File: src/rtl/ysyx_22040386_clint.sv
// ----------------------------------------------------------------------------
// ysyx_22040386_clint -- core-local interruptor
//
// Memory-mapped responder on the MEM-stage data port. Holds the software
// interrupt bit (msip), the timer compare register (mtimecmp) and the
// free-running timer (mtime), and drives the machine timer / software
// interrupt lines into the CSR block.
//
// Ports:
//   i_CLINT_clk / i_CLINT_rst          clock, asynchronous active-high reset
//   i_CLINT_req_valid / o_CLINT_req_ready
//                                      request handshake (one outstanding)
//   i_CLINT_req_addr                   64-bit byte address
//   i_CLINT_req_wen                    1 = write, 0 = read
//   i_CLINT_req_wdata / i_CLINT_req_wmask
//                                      write data and byte enables
//   o_CLINT_rsp_valid / i_CLINT_rsp_ready
//                                      response handshake
//   o_CLINT_rsp_rdata                  read data (0 for writes and errors)
//   o_CLINT_rsp_err                    unmapped offset or outside window
//   o_CLINT_mtip / o_CLINT_msip        registered interrupt outputs
//
// Register map (offset from BASE_ADDR, low 3 offset bits ignored):
//   0x0000 msip (bit 0 only), 0x4000 mtimecmp, 0xBFF8 mtime
// ----------------------------------------------------------------------------
module ysyx_22040386_clint #(
  parameter logic [63:0] BASE_ADDR = 64'h0000_0000_0200_0000,
  parameter int unsigned MTIME_DIV = 1
) (
  input  logic        i_CLINT_clk,
  input  logic        i_CLINT_rst,
  input  logic        i_CLINT_req_valid,
  output logic        o_CLINT_req_ready,
  input  logic [63:0] i_CLINT_req_addr,
  input  logic        i_CLINT_req_wen,
  input  logic [63:0] i_CLINT_req_wdata,
  input  logic [7:0]  i_CLINT_req_wmask,
  output logic        o_CLINT_rsp_valid,
  input  logic        i_CLINT_rsp_ready,
  output logic [63:0] o_CLINT_rsp_rdata,
  output logic        o_CLINT_rsp_err,
  output logic        o_CLINT_mtip,
  output logic        o_CLINT_msip
);

  typedef enum logic {
    ST_IDLE = 1'b0,
    ST_RESP = 1'b1
  } state_t;

  // Word indices (offset >> 3) of the three mapped registers.
  localparam logic [12:0] WORD_MSIP     = 13'h0000;
  localparam logic [12:0] WORD_MTIMECMP = 13'h0800;
  localparam logic [12:0] WORD_MTIME    = 13'h17FF;

  localparam logic [15:0] PRESC_LAST = 16'(MTIME_DIV - 1);

  state_t      state_q, state_d;
  logic        msip_q, msip_d;
  logic [63:0] mtimecmp_q, mtimecmp_d;
  logic [63:0] mtime_q, mtime_d;
  logic [15:0] presc_q, presc_d;
  logic [63:0] rdata_q, rdata_d;
  logic        err_q, err_d;
  logic        mtip_q, mtip_d;

  // --------------------------------------------------------------------------
  // Address decode. The subtraction wraps for addresses below BASE_ADDR, so
  // those land far above 64 KiB and fall outside the window as well.
  // --------------------------------------------------------------------------
  logic [63:0] offset;
  logic        in_win;
  logic [12:0] word_idx;
  logic        sel_msip, sel_mtimecmp, sel_mtime, hit;
  logic        unused_offset_lsbs;

  assign offset       = i_CLINT_req_addr - BASE_ADDR;
  assign in_win       = (offset[63:16] == 48'd0);
  assign word_idx     = offset[15:3];
  assign sel_msip     = in_win && (word_idx == WORD_MSIP);
  assign sel_mtimecmp = in_win && (word_idx == WORD_MTIMECMP);
  assign sel_mtime    = in_win && (word_idx == WORD_MTIME);
  assign hit          = sel_msip | sel_mtimecmp | sel_mtime;
  assign unused_offset_lsbs = ^offset[2:0];

  // --------------------------------------------------------------------------
  // Byte-merged write values for the two 64-bit registers.
  // --------------------------------------------------------------------------
  logic [63:0] mtimecmp_wr, mtime_wr;

  generate
    for (genvar gi = 0; gi < 8; gi++) begin : g_merge
      assign mtimecmp_wr[gi*8 +: 8] = i_CLINT_req_wmask[gi] ? i_CLINT_req_wdata[gi*8 +: 8]
                                                            : mtimecmp_q[gi*8 +: 8];
      assign mtime_wr[gi*8 +: 8]    = i_CLINT_req_wmask[gi] ? i_CLINT_req_wdata[gi*8 +: 8]
                                                            : mtime_q[gi*8 +: 8];
    end
  endgenerate

  // Prescaler wrap marks an mtime tick edge.
  logic tick;
  assign tick = (presc_q == PRESC_LAST);

  always_comb begin
    state_d    = state_q;
    msip_d     = msip_q;
    mtimecmp_d = mtimecmp_q;
    presc_d    = tick ? 16'd0 : presc_q + 16'd1;
    mtime_d    = tick ? mtime_q + 64'd1 : mtime_q;
    rdata_d    = rdata_q;
    err_d      = err_q;
    // Compare on the values already in the registers, giving a one-cycle lag.
    mtip_d     = (mtime_q >= mtimecmp_q);

    case (state_q)
      ST_IDLE: begin
        if (i_CLINT_req_valid) begin
          state_d = ST_RESP;
          err_d   = ~hit;
          rdata_d = 64'd0;
          if (hit) begin
            if (i_CLINT_req_wen) begin
              if (sel_msip && i_CLINT_req_wmask[0]) msip_d = i_CLINT_req_wdata[0];
              if (sel_mtimecmp) mtimecmp_d = mtimecmp_wr;
              // A software write replaces the tick increment on the same edge.
              if (sel_mtime) mtime_d = mtime_wr;
            end else begin
              if (sel_msip)          rdata_d = {63'd0, msip_q};
              else if (sel_mtimecmp) rdata_d = mtimecmp_q;
              else                   rdata_d = mtime_q;
            end
          end
        end
      end
      ST_RESP: begin
        if (i_CLINT_rsp_ready) state_d = ST_IDLE;
      end
      default: state_d = ST_IDLE;
    endcase
  end

  always_ff @(posedge i_CLINT_clk or posedge i_CLINT_rst) begin
    if (i_CLINT_rst) begin
      state_q    <= ST_IDLE;
      msip_q     <= 1'b0;
      mtimecmp_q <= 64'hFFFF_FFFF_FFFF_FFFF;
      mtime_q    <= 64'd0;
      presc_q    <= 16'd0;
      rdata_q    <= 64'd0;
      err_q      <= 1'b0;
      mtip_q     <= 1'b0;
    end else begin
      state_q    <= state_d;
      msip_q     <= msip_d;
      mtimecmp_q <= mtimecmp_d;
      mtime_q    <= mtime_d;
      presc_q    <= presc_d;
      rdata_q    <= rdata_d;
      err_q      <= err_d;
      mtip_q     <= mtip_d;
    end
  end

  assign o_CLINT_req_ready = (state_q == ST_IDLE);
  assign o_CLINT_rsp_valid = (state_q == ST_RESP);
  assign o_CLINT_rsp_rdata = rdata_q;
  assign o_CLINT_rsp_err   = err_q;
  assign o_CLINT_mtip      = mtip_q;
  assign o_CLINT_msip      = msip_q;

endmodule
File: config.mk
export PLATFORM = ihp-sg13g2
export DESIGN_NAME = ysyx_22040386_clint
export DESIGN_NICKNAME = d
export VERILOG_FILES = /design/src/rtl/ysyx_22040386_clint.sv
export SDC_FILE = /design/constraint.sdc
export NUM_CORES = 1
export LEC_CHECK = 0
export ABC_AREA = 1
export BUFFER_PORTS_ARGS = -buffer_cell sg13g2_buf_4
export CAP_MARGIN = 10
export CELL_PAD_IN_SITES_DETAIL_PLACEMENT = 0
export CELL_PAD_IN_SITES_GLOBAL_PLACEMENT = 1
export CORE_ASPECT_RATIO = 1.5
export CORE_MARGIN = 22
export CORE_UTILIZATION = 48
export CTS_CLUSTER_DIAMETER = 40
export DETAILED_ROUTE_END_ITERATION = 12
export GPL_ROUTABILITY_DRIVEN = 1
export PLACE_DENSITY_LB_ADDON = 0.1
export RECOVER_POWER = 100
export SLEW_MARGIN = 20
export SYNTH_ARGS = -nofsm -noshare
export SYNTH_HDL_FRONTEND = slang
export SYNTH_SLANG_ARGS = --single-unit
File: constraint.sdc
create_clock -name i_CLINT_clk -period 7.9 [get_ports i_CLINT_clk]
set_clock_uncertainty 0.1 [all_clocks]
set_input_delay 1.58 -clock i_CLINT_clk [delete_from_list [all_inputs] [get_ports i_CLINT_clk]]
set_output_delay 1.58 -clock i_CLINT_clk [all_outputs]
set_load 0.005 [all_outputs]
# Yosys cells after proc, flatten, opt, wreduce, memory -nomap -nowiden
# Cells that the tools add are included.
[classes]
addsub = 3
n_lt_le_gt_ge = 1
n_eq_ne = 10
n_mux = 22
bitwise_logic = 4
reduce_logical = 17
[op_table]
columns = ["cell", "count"]
rows = [
  ["$mux 64", 10],
  ["$add 64x1->64 const B", 1],
  ["$ge 64x64->1", 1],
  ["$mux 8", 8],
  ["$sub 64x26->64 const B", 1],
  ["$logic_not 48->1", 1],
  ["$ne 6x6->1 const B", 8],
  ["$reduce_and 6->1", 8],
  ["$add 16x1->16 const B", 1],
  ["$logic_not 16->1", 1],
  ["$mux 16", 1],
  ["$eq 13x12->1 const B", 1],
  ["$eq 13x13->1 const B", 1],
  ["$logic_not 13->1", 1],
  ["$reduce_and 5->1", 1],
  ["$logic_and 1x1->1", 4],
  ["$mux 1", 2],
  ["$not 1->1", 2],
  ["$or 1x1->1", 2],
  ["$pmux 1 s2", 1],
  ["$reduce_and 2->1", 1],
]
[totals]
regBits = 212
output_inout_bits = 69

# Longest topological paths before layout
# Gate-level depths: netlist of the first run.
[depth]
ltp_word = 8
ltp_mapped = 21

# Worst setup path before layout of the first run
# No wires, ideal clock.
[synth_path]
kind = "input-to-reg"
from = "input port i_CLINT_req_addr[60]"
to = "register rdata_q[39], in the netlist o_CLINT_rsp_rdata[39]"
setup_ns = 0.119
arrival_time_ns = 3.043
t_required_ns = 7.681
slack_ns = 4.638
stages = 12
cell_sequence = "or4_1 > nor4_1 > and2_1 > nand4_1 > nor2_1 > inv_1 > buf_1 > o21ai_1 > buf_1 > buf_1 > a221oi_1 > a21o_1"
[synth_between]
elab_chain_cells = 7
word_cells_on_any_way = 11
classes_between = "add/sub (1); mux (4); bitwise (2); reduce/logical (4)"
[synth_rtl]
columns = ["element", "line", "source"]
rows = [
  ["from (decl)", "34", "input logic [63:0] i_CLINT_req_addr,"],
  ["$sub 64x26->64 *", "77", "assign offset = i_CLINT_req_addr - BASE_ADDR;"],
  ["$logic_not 48->1 *", "78", "assign in_win = (offset[63:16] == 48'd0);"],
  ["$logic_and 1x1->1", "81", "assign sel_mtimecmp = in_win && (word_idx == WORD_MTIMECMP);"],
  ["$mux 64", "129", "else if (sel_mtimecmp) rdata_d = mtimecmp_q;"],
  ["$mux 64", "128", "if (sel_msip) rdata_d = {63'd0, msip_q};"],
  ["$mux 64", "122", "if (i_CLINT_req_wen) begin"],
  ["$mux 64 *", "121", "if (hit) begin"],
  ["to (signal assigned)", "158", "rdata_q <= rdata_d;"],
  ["to (decl)", "63", "logic [63:0] rdata_q, rdata_d;"],
]
# Every way passes the cells marked *; elsewhere a longest branch is shown, timed or not.
# A chain may end at the register's enable or synchronous reset.

# Worst setup path in the final report of the first run
[layout_path]
from = "register presc_q[6]"
to = "register mtime_q[60]"
[layout_between]
elab_chain_cells = 7
[layout_rtl]
columns = ["element", "line", "source"]
rows = [
  ["from (decl)", "62", "logic [15:0] presc_q, presc_d;"],
  ["from (signal assigned)", "157", "presc_q <= presc_d;"],
  ["$logic_not 16->1 *", "102", "assign tick = (presc_q == PRESC_LAST);"],
  ["$mux 64 *", "109", "mtime_d = tick ? mtime_q + 64'd1 : mtime_q;"],
  ["$mux 64", "126", "if (sel_mtime) mtime_d = mtime_wr;"],
  ["$mux 64", "122", ""],
  ["$mux 64", "121", ""],
  ["$mux 64", "117", "if (i_CLINT_req_valid) begin"],
  ["$mux 64 *", "115", "case (state_q)"],
  ["to (signal assigned)", "156", "mtime_q <= mtime_d;"],
  ["to (decl)", "61", "logic [63:0] mtime_q, mtime_d;"],
]
# Marks and branches as above.

==> summary.md, run 1 <==
| Metric | Value |
|---|---|
| Status | `finished clean` |
| CP Capture Type | `flop` |
| FMAX | `203.9 MHz` |
| Crit path max fanout | `7` |
| Post-synthesis simple-gate area fraction | `22.14%` |
| Die width | `218.5 µm` |
| First-pass DRT Iterations | `5` |
| Post-cts resize count | `0` |
| Min-delay worst type | `reg2reg` |
| Ports | `210` |
| Unrepaired setup endpoints after global routing | `no` |
| CTS max path bufs | `3` |
| Routed via count | `11920` |
| Worst Tran Pin Value | `0.8520 ns` |
| Final worst path period need | `4.904 ns` |
| DRT iter0 DRCs | `689` |
| Worst hold start | `presc_q[0]$_DFF_PP0_` |
| Setup CP Type | `reg2reg` |
| Yosys top cell by area | `dfrbpq_1` |
| Die height | `305.8 µm` |
| Synth top area share | `47.36%` |
| Max cap viols | `0` |
| Post-route ant nets | `0` |
| Worst EP arrival | `4.99 ns` |
| TritonCTS Buffers | `46` |
| Peak VDD IR | `2.403 mV` |
| Port buffer count | `206` |
| Syn Nets | `1650` |
| Clk root buf | `buf_8` |
| Clock share of power | `48.0%` |
| HPWL after DPL | `45.03 mm` |
| TritonCTS clock tree | `done` |
| Worst reg2reg endpoint | `mtime_q[60]$_DFFE_PP0P_` |
| Main combinational cell family by area after synthesis | `simple AND/OR/NAND/NOR gates` |
| Ratio of cells with drive above 1 in the final layout | `11.79%` |
| Psw | `0.4523 mW` |
| Number of global-route vias before repair | `11890` |
| Diodes inserted | `0` |
| Final setup fails | `0` |
| Count leader, synth | `nand2_1` |
| Wirelength per Cell | `30.35 µm` |
| Syn Std Cell Area | `21930 µm²` |
| Synth warnings | `1` |
| First-pass GRT wire length | `83.98 mm` |
| Num tapcells | `0` |
| Net Sw Frac | `15.46%` |
| Relative slew slack | `66.02%` |
| Global route overflow | `0` |
| Ys flop type | `dfrbpq_1` |
| # fillers | `2469` |
| XOR/XNOR Fraction of Synth Area | `1.986%` |
| Largest net degree at the start of global routing | `9` |
| Most frequent cells after synthesis | `nand2_1, dfrbpq_1, o21ai_1` |
| GP Congestion | `0.5847` |
| Synth cell types | `28` |
| Starting Density | `48.26%` |
| DR vias/cell | `6.538` |
| Post-CTS Hold Fix Bufs | `0` |
| Worst Hold Path EP | `presc_q[0]$_DFF_PP0_` |
| Max-fanout violation count | `0` |
| Initial antenna violation count | `0` |
| Post-CTS Setup Bufs | `0` |
| Hold path depth | `1` |
| Fin Setup TNS | `0 ns` |
| Area of placed instances | `25160 µm²` |
| Final hold violations | `0` |
| Power Internal | `2.472 mW` |
| Worst r2r src | `presc_q[6]$_DFF_PP0_` |
| Number of synthesized register bits | `212` |
| Tcrit/Tclk final | `62.07%` |
| Cells after Synth | `1509` |
| Worst skew pair latency | `0.31 ns` |
| Slew Viols, Final | `0` |
| Final nets | `1938` |
| Post-synthesis area per instance | `14.53 µm²` |
| Worst Path Required | `7.99 ns` |
| Rows | `69` |
| Post-synthesis mux area share | `0.08274%` |
| Worst-path clk slew | `0.02 ns` |
| Seq/Total Area, Yosys | `47.36%` |
| Worst reg2reg path depth | `20` |
| H-Tree Depth | `3` |
| DRC viols | `0` |
| Synth area leaders | `dfrbpq_1, o21ai_1, nand2_1` |
| CTS sink count | `212` |
| Leakage power | `1277 nW` |
| Tot GR Track Use | `10.87%` |
| Power share of the combinational group | `3.0%` |
| Kind of start point of the critical path | `flop` |
| PwrDens | `105.8 nW/µm²` |
| Die area | `66820 µm²` |
| R2r setup slk | `3.00 ns` |
| Layout area overhead | `26.04%` |
| Core area | `45450 µm²` |
| Post-Route WL | `55.33 mm` |
| Compound-Gate Fraction of Synth Area | `21.33%` |
| Design Area, Final | `27640 µm²` |
| Sequential power share | `49.0%` |
sequential cells by signal, indices dropped and copies added, names as in the netlist:
name / count
mtime_q: 64
mtimecmp_q: 64
o_CLINT_rsp_rdata: 64
presc_q: 16
o_CLINT_msip: 1
o_CLINT_mtip: 1
o_CLINT_rsp_err: 1
o_CLINT_rsp_valid: 1
power by group through the flow:
stage	Clock, mW	Sequential (mW)	Combinational [mW]
2_1_floorplan	0	1.46	0.0236
3_5_place_dp	0	1.45	0.0876
5_1_grt	1.45	1.43	0.0942
3_3_place_gp	0	1.45	0.0870
6_report	1.40	1.43	0.0865
4_1_cts	1.41	1.43	0.0880
worst max-delay path, cell delays in order, from the launching register on:
cell,delay (ns)
dfrbpq_1,0.20
nor2_1,0.07
nand2_1,0.06
nor2_1,0.13
nand3_1,0.19
nor3_1,0.21
nand4_1,0.22
nor3_1,0.24
nand4_1,0.27
nor3_1,0.45
nand4_1,0.32
nor3_1,0.46
nand4_1,0.35
nor3_1,0.40
nand4_1,0.39
nor3_1,0.36
nand2_1,0.11
nand2_1,0.05
nand3_1,0.09
nand2_1,0.06
nand2_2,0.04
metrics by stage:
step	hold slack, ns	total power, mW	setup WS (ns)	util, %	cells
3_5_place_dp	0.1637	1.534	2.965	55.36	1749
6_report	0.1696	2.925	2.996	60.83	1823
3_3_place_gp	0.1628	1.533	2.923	55.36	1749
2_1_floorplan	0.1514	1.483	2.421	-	1509
4_1_cts	0.1710	2.933	3.291	60.99	1823
5_1_grt	0.1788	2.981	2.461	60.83	1823
worst max path at each step:
stage / startpoint / endpoint / slack, ns / cells past startpoint
final: presc_q[6]$_DFF_PP0_ / mtime_q[60]$_DFFE_PP0P_ / 3.00 / 20
after global routing: presc_q[6]$_DFF_PP0_ / mtime_q[60]$_DFFE_PP0P_ / 2.46 / 20
after CTS: i_CLINT_req_addr[53] / o_CLINT_rsp_rdata[36]$_DFFE_PP0P_ / 3.29 / 14
after detailed placement: i_CLINT_req_addr[53] / o_CLINT_rsp_rdata[36]$_DFFE_PP0P_ / 2.96 / 14
after global placement: i_CLINT_req_addr[53] / o_CLINT_rsp_rdata[36]$_DFFE_PP0P_ / 2.92 / 14
after floorplan: i_CLINT_rst / mtime_q[0]$_DFFE_PP0P_ / 2.42 / 1
cell usage in the layout, fill, tap and decap left out:
| cell type | synthesis | routed |
|---|---|---|
| buf_4 | 1 | 133 |
| xor2_1 | 7 | 7 |
| mux2_1 | 1 | 1 |
| nor2b_1 | 12 | 12 |
| nor2_2 | 10 | 8 |
| xnor2_1 | 23 | 23 |
| nand3_1 | 58 | 58 |
| a21o_1 | 84 | 84 |
| and3_1 | 4 | 4 |
| nor2_1 | 97 | 99 |
| nand2_2 | 3 | 3 |
| and2_1 | 4 | 4 |
| inv_2 | 0 | 8 |
| nand2b_1 | 32 | 32 |
| or4_1 | 6 | 6 |
| dlygate4sd2_1 | 0 | 72 |
| o21ai_1 | 204 | 204 |
| nand4_1 | 29 | 29 |
| nand2_1 | 236 | 236 |
| a221oi_1 | 69 | 69 |
| a22oi_1 | 29 | 29 |
| buf_16 | 0 | 47 |
| nand3b_1 | 3 | 3 |
| a21oi_1 | 49 | 49 |
| nor4_1 | 38 | 38 |
| inv_4 | 0 | 2 |
| inv_1 | 180 | 183 |
| buf_8 | 0 | 14 |
| buf_1 | 75 | 113 |
| nor3_1 | 33 | 41 |
| dfrbpq_1 | 212 | 212 |
cell families (layout without fill, tap and decap cells):
family / Yosys count / count (layout)
AOI/OAI and AO/OA: 435 / 435
xor gates and xnor gates: 30 / 30
buffers and inverters: 258 / 572
DFF: 212 / 212
muxes: 1 / 1
and+or+nand+nor: 573 / 573
layer usage:
layer	part of all wire, %	wire length [µm]	track usage (%)	vias up
Metal4	4.2	2335	0.2581	0
Metal5	0	0	0	-
Metal2	54	29750	28.62	5571
Metal3	42	23240	16.05	334
Metal1	-	-	-	6014
final cells by class:
type | count | area [µm²] | area share [%]
Timing Repair Buffer | 318 | 3796 | 13.73
Multi-Input combinational cell | 1039 | 9923 | 35.90
Sequential cell | 212 | 10390 | 37.57
Inverter | 180 | 979.8 | 3.544
Clock buffer | 61 | 2462 | 8.907
Clock inverter | 13 | 96.16 | 0.3479
Power figures use the tool's default switching activity.
==> run 2: changes to the inputs <==
- CORE_UTILIZATION: 48 -> 45
- clock period: 7.9 -> 4.7 ns (I/O delays scaled with it)
==> run 2 against run 1 <==
  * Sequential share of layout area increased by 0.14 points
  * Highest routed layer is now Metal5
  * Non-clock buffer count grew 8
  * Clock power rose by 57%
  * Largest power group unchanged
  * Utilization down 3.8 points
==> summary.md, run 2 (synthesis results as in run 1) <==
| Metric | Value |
|---|---|
| Status | `finished clean (unchanged)` |
| Min-delay worst type | `reg2reg (unchanged)` |
| Ratio of cells with drive above 1 in the final layout | `12.06% (was 11.79%)` |
| Worst Tran Pin Value | `0.6088 ns (was 0.8520 ns)` |
| Tcrit/Tclk final | `84.04% (was 62.07%)` |
| Max cap viols | `0 (unchanged)` |
| Layout area overhead | `25.59% (was 26.04%)` |
| Tot GR Track Use | `10.67% (was 10.87%)` |
| Detail Route Metal4 WL | `2.563 mm (was 2.335 mm)` |
| Slew Viols, Final | `0 (unchanged)` |
| Unrepaired setup endpoints after global routing | `no (unchanged)` |
| Post-route ant nets | `0 (unchanged)` |
| Num tapcells | `0 (unchanged)` |
| Detail Route Metal3 WL | `23.41 mm (was 23.24 mm)` |
| H-Tree Depth | `3 (unchanged)` |
| Diodes inserted | `0 (unchanged)` |
| Final hold violations | `0 (unchanged)` |
| Kind of start point of the critical path | `flop (unchanged)` |
| Commonest cells after routing, fill and taps aside | `nand2_1, dfrbpq_1, o21ai_1, inv_1, buf_4 (unchanged)` |
| Die width | `224.3 µm (was 218.5 µm)` |
| Port buffer count | `206 (unchanged)` |
| Total design power | `4.764 mW (was 2.925 mW)` |
| Rows | `71 (was 69)` |
| DRT iter0 DRCs | `787 (was 689)` |
| Worst EP arrival | `4.04 ns (was 4.99 ns)` |
| Setup CP Type | `reg2reg (unchanged)` |
| Wl on Metal2 | `31.41 mm (was 29.75 mm)` |
| Crit path max fanout | `7 (unchanged)` |
| Routed via count | `11980 (was 11920)` |
| First-pass DRT Iterations | `5 (unchanged)` |
| Post-cts resize count | `0 (unchanged)` |
| Final worst path period need | `3.950 ns (was 4.904 ns)` |
| Final setup margin | `0.7502 ns (was 2.996 ns)` |
| Number of global-route vias before repair | `11890 (about the same)` |
| Largest net degree at the start of global routing | `9 (unchanged)` |
| Hold WS | `0.1747 ns (was 0.1696 ns)` |
| Max-fanout violation count | `0 (unchanged)` |
| DRC viols | `0 (unchanged)` |
| Peak VDD IR | `3.708 mV (was 2.403 mV)` |
| Core area | `48310 µm² (was 45450 µm²)` |
| First-pass GRT wire length | `86.21 mm (was 83.98 mm)` |
| GP Congestion | `0.5839 (was 0.5847)` |
| Final setup fails | `0 (unchanged)` |
| Post-Route WL | `57.39 mm (was 55.33 mm)` |
| Die area | `70500 µm² (was 66820 µm²)` |
| Dpl ws | `0.9345 ns (was 2.965 ns)` |
| Global route overflow | `0 (unchanged)` |
| Ports | `210 (unchanged)` |
| Worst-path clk slew | `0.02 ns (about the same)` |
| CP Capture Type | `flop (unchanged)` |
| TritonCTS clock tree | `done (unchanged)` |
| Wirelength per Cell | `31.33 µm (was 30.35 µm)` |
| Design Area, Final | `27540 µm² (was 27640 µm²)` |
| HPWL after DPL | `46.83 mm (was 45.03 mm)` |
| CTS sink count | `212 (unchanged)` |
| PwrDens | `173.0 nW/µm² (was 105.8 nW/µm²)` |
| CTS max path bufs | `3 (unchanged)` |
| Worst skew pair latency | `0.31 ns (about the same)` |
| Area of placed instances | `25220 µm² (was 25160 µm²)` |
| Post-CTS Setup Bufs | `0 (unchanged)` |
| Die height | `314.4 µm (was 305.8 µm)` |
| Relative slew slack | `75.72% (was 66.02%)` |
| Final nets | `1945 (was 1938)` |
| DR vias/cell | `6.538 (about the same)` |
| Commonest non-fill, non-tap cell in the layout | `nand2_1 (unchanged)` |
| Fin Setup TNS | `0 ns (unchanged)` |
| Starting Density | `45.40% (was 48.26%)` |
| Post-CTS Hold Fix Bufs | `0 (unchanged)` |
| Worst Path Required | `4.79 ns (was 7.99 ns)` |
| Initial antenna violation count | `0 (unchanged)` |
| Leakage power | `1460 nW (was 1277 nW)` |
| TritonCTS Buffers | `45 (was 46)` |
| FMAX | `253.2 MHz (was 203.9 MHz)` |
| Clk root buf | `buf_8 (unchanged)` |
[run 2: power breakdown]
part | total, mW | switching, mW | internal, mW
Sequential | 2.41 | 0.000303 | 2.41
Combinational | 0.148 | 0.0801 | 0.0673
Clock | 2.20 | 0.673 | 1.53
[run 2: stage by stage]
| stage | cells | util (%) |
|---|---|---|
| after floorplan | 1509 | - |
| after global placement | 1757 | 52.21 |
| after detailed placement | 1757 | 52.21 |
| after CTS | 1832 | 57.13 |
| after global routing | 1832 | 57.01 |
| final | 1832 | 57.01 |
[run 2: layout make-up]
| class | count | area, µm² |
|---|---|---|
| Timing Repair Buffer | 326 | 3834 |
| Clock buffer | 57 | 2237 |
| Fill cell | 2702 | 20770 |
| Clock inverter | 18 | 139.7 |
| Multi-Input combinational cell | 1039 | 9967 |
| Inverter | 180 | 979.8 |
| Sequential cell | 212 | 10390 |
[run 2: path summary, 6_finish.rpt]
kind / startpoint / to / slack [ns] / cells past startpoint
max reg2reg: presc_q[12]$_DFF_PP0_ / mtime_q[63]$_DFFE_PP0P_ / 0.75 / 21
max in group asynchronous: i_CLINT_rst / presc_q[15]$_DFF_PP0_ / 2.23 / 7
min: presc_q[0]$_DFF_PP0_ / presc_q[0]$_DFF_PP0_ / 0.17 / 1
min reg2reg: presc_q[0]$_DFF_PP0_ / presc_q[0]$_DFF_PP0_ / 0.17 / 1
max: presc_q[12]$_DFF_PP0_ / mtime_q[63]$_DFFE_PP0P_ / 0.75 / 21
min in group asynchronous: i_CLINT_rst / mtimecmp_q[36]$_DFFE_PP1P_ / 1.11 / 2
[run 2: per-layer routing]
metal   global-route usage, %  share of wire [%]  up-vias
Metal2                  28.66                 55     5627
Metal3                  15.26                 41      321
Metal1                      -                  -     6028
Metal5                      0             0.0070        -
Metal4                 0.4027                4.5        2
[run 2: critical path: stages, from the launching register on]
cell      delay, ns
dfrbpq_1       0.19
nor2_1         0.14
nand2_2        0.07
nor2_1         0.11
nand3_1        0.19
nor3_2         0.15
nand4_1        0.21
nor3_2         0.15
nand4_1        0.24
nor3_2         0.25
nand4_1        0.24
nor3_1         0.24
buf_1          0.21
nand4_1        0.13
nor3_1         0.33
nand4_1        0.29
nor3_1         0.29
nand2_1        0.09
nand2_1        0.05
nand3_1        0.07
nand2_1        0.04
nand2_1        0.04
==> run 3: changes to the inputs <==
- clock period: 4.7 -> 4.07 ns (I/O delays scaled with it)
==> run 3 against run 2 <==
  * Combinational power is 16% higher
  * Critical path depth is 1 lower
  * Power is 17% higher
  * Largest cell class unchanged
==> summary.md, run 3 (synthesis results as in run 1) <==
| Metric | Value |
|---|---|
| Die width | `224.3 µm (unchanged)` |
| DRT iter0 DRCs | `677 (was 787)` |
| Kind of start point of the critical path | `flop (unchanged)` |
| Die area | `70500 µm² (unchanged)` |
| Leakage power | `1453 nW (was 1460 nW)` |
| CP Capture Type | `flop (unchanged)` |
| Critical path buffers and inverters | `0 (was 1)` |
| Worst-path clk slew | `0.02 ns (about the same)` |
| Tcrit/Tclk final | `88.76% (was 84.04%)` |
| CP max stage cell | `nor3_1 (unchanged)` |
| Core area | `48310 µm² (unchanged)` |
| Number of global-route vias before repair | `11870 (was 11890)` |
| Rows | `71 (unchanged)` |
| Wirelength per Cell | `31.20 µm (was 31.33 µm)` |
| Final worst path period need | `3.612 ns (was 3.950 ns)` |
| Tot GR Track Use | `10.75% (was 10.67%)` |
| Worst Path Required | `4.17 ns (was 4.79 ns)` |
| Worst reg2reg endpoint | `mtime_q[50]$_DFFE_PP0P_ (was mtime_q[63]$_DFFE_PP0P_)` |
| HPWL after DPL | `46.74 mm (was 46.83 mm)` |
| Hold WS | `0.1760 ns (was 0.1747 ns)` |
| Num tapcells | `0 (unchanged)` |
| Peak VDD IR | `6.401 mV (was 3.708 mV)` |
| TritonCTS clock tree | `done (unchanged)` |
| Max incr delay on CP | `0.32 ns (was 0.33 ns)` |
| Post-CTS Hold Fix Bufs | `0 (unchanged)` |
| Post-Route WL | `57.63 mm (was 57.39 mm)` |
| PwrDens | `201.8 nW/µm² (was 173.0 nW/µm²)` |
| Largest net degree at the start of global routing | `9 (unchanged)` |
| GP Congestion | `0.5853 (was 0.5839)` |
| Kind of cell adding the most delay to the critical path | `simple AND/OR/NAND/NOR gates (unchanged)` |
| First-pass DRT Iterations | `5 (unchanged)` |
| Status | `finished clean (unchanged)` |
| Worst reg2reg path depth | `20 (was 21)` |
| Ports | `210 (unchanged)` |
| First-pass GRT wire length | `86.39 mm (was 86.21 mm)` |
| Initial antenna violation count | `0 (unchanged)` |
| Commonest cells after routing, fill and taps aside | `nand2_1, dfrbpq_1, o21ai_1, inv_1, buf_1 (was nand2_1, dfrbpq_1, o21ai_1, inv_1, buf_4)` |
| Post-cts resize count | `0 (unchanged)` |
| Post-CTS Setup Bufs | `0 (unchanged)` |
| Min-delay worst type | `reg2reg (unchanged)` |
| Die height | `314.4 µm (unchanged)` |
| Worst Hold Path EP | `presc_q[0]$_DFF_PP0_ (unchanged)` |
| R2r setup slk | `0.46 ns (was 0.75 ns)` |
| Final nets | `1961 (was 1945)` |
| Critical-path cell list | `nor2_1, nand2_1, nor2_1, nand3_1, nor3_2, nand4_1, nor3_2, nand4_1, nor3_2, nand4_1, nor3_2, nand3_1, nor3_1, nand4_1, nor3_1, nand3_1, nand2_1, nand3_1, nand2_1, nand2_1 (was nor2_1, nand2_2, nor2_1, nand3_1, nor3_2, nand4_1, nor3_2, nand4_1, nor3_2, nand4_1, nor3_1, buf_1, nand4_1, nor3_1, nand4_1, nor3_1, nand2_1, nand2_1, nand3_1, nand2_1, nand2_1)` |
| # fillers | `2688 (was 2702)` |
| Post-route ant nets | `0 (unchanged)` |
| Crit path max fanout | `4 (was 7)` |
| Final hold violations | `0 (unchanged)` |
| DRC viols | `0 (unchanged)` |
| CTS max path bufs | `3 (unchanged)` |
| Clk root buf | `buf_8 (unchanged)` |
| Hold path depth | `1 (unchanged)` |
| Worst skew pair latency | `0.32 ns (was 0.31 ns)` |
| Worst Tran Pin Value | `0.4416 ns (was 0.6088 ns)` |
| Diodes inserted | `0 (unchanged)` |
| Commonest non-fill, non-tap cell in the layout | `nand2_1 (unchanged)` |
| Routed via count | `12030 (was 11980)` |
| Final setup fails | `0 (unchanged)` |
| Dpl ws | `0.5585 ns (was 0.9345 ns)` |
| Ratio of cells with drive above 1 in the final layout | `11.80% (was 12.06%)` |
| Fin Setup TNS | `0 ns (unchanged)` |
| Max cap viols | `0 (unchanged)` |
| Total design power | `5.595 mW (was 4.764 mW)` |
| Relative slew slack | `82.39% (was 75.72%)` |
| Worst EP arrival | `3.71 ns (was 4.04 ns)` |
| Global route overflow | `0 (unchanged)` |
| Slew Viols, Final | `0 (unchanged)` |
| DR vias/cell | `6.512 (was 6.538)` |
| Worst r2r src | `presc_q[8]$_DFF_PP0_ (was presc_q[12]$_DFF_PP0_)` |
| Unrepaired setup endpoints after global routing | `no (unchanged)` |
| Starting Density | `45.40% (unchanged)` |
| CTS sink count | `212 (unchanged)` |
| H-Tree Depth | `3 (unchanged)` |
| Worst hold start | `presc_q[0]$_DFF_PP0_ (unchanged)` |
| Max-fanout violation count | `0 (unchanged)` |
| Final setup margin | `0.4577 ns (was 0.7502 ns)` |
| Setup CP Type | `reg2reg (unchanged)` |
| Layout area overhead | `26.44% (was 25.59%)` |
| FMAX | `276.8 MHz (was 253.2 MHz)` |
| Port buffer count | `206 (unchanged)` |
| TritonCTS Buffers | `45 (unchanged)` |
run 3: cell type report:
cell class	count	area (µm²)	share of cell area (%)
Inverter	180	979.8	3.533
Multi-Input combinational cell	1039	9959	35.92
Clock inverter	15	114.3	0.4122
Sequential cell	212	10390	37.45
Timing Repair Buffer	342	3941	14.21
Clock buffer	59	2350	8.473
run 3: stage by stage:
step                      instances  instance area [µm²]  util [%]
after floorplan                1509                21930         -
after global placement         1773                25340     52.46
after detailed placement       1773                25340     52.46
after CTS                      1847                27810     57.56
after global routing           1847                27730     57.40
final                          1847                27730     57.40
run 3: per-layer routing:
layer / vias up / share of wire (%) / global-route usage [%] / wire length (µm)
Metal5: - / 0 / 0 / 0
Metal4: 0 / 4.0 / 0.2391 / 2314
Metal3: 305 / 41 / 15.38 / 23590
Metal2: 5659 / 55 / 29.05 / 31730
Metal1: 6063 / - / - / -
run 3: worst max path at each step:
stage,startpoint,to,slack [ns],cells after the start
floorplan,i_CLINT_rst,mtime_q[0]$_DFFE_PP0P_,1.13,1
global placement,presc_q[8]$_DFF_PP0_,mtime_q[58]$_DFFE_PP0P_,0.57,21
detailed placement,presc_q[8]$_DFF_PP0_,mtime_q[58]$_DFFE_PP0P_,0.56,21
CTS,presc_q[8]$_DFF_PP0_,mtime_q[58]$_DFFE_PP0P_,0.54,21
global route,presc_q[8]$_DFF_PP0_,mtime_q[57]$_DFFE_PP0P_,0.11,21
finish,presc_q[8]$_DFF_PP0_,mtime_q[50]$_DFFE_PP0P_,0.46,20
run 3: report_power, final:
group | internal, mW | switching [mW] | total (mW)
combinational | 0.0778 | 0.0926 | 0.171
clock | 1.85 | 0.787 | 2.64
sequential | 2.78 | 0.000340 | 2.78
total | 4.71 | 0.880 | 5.60
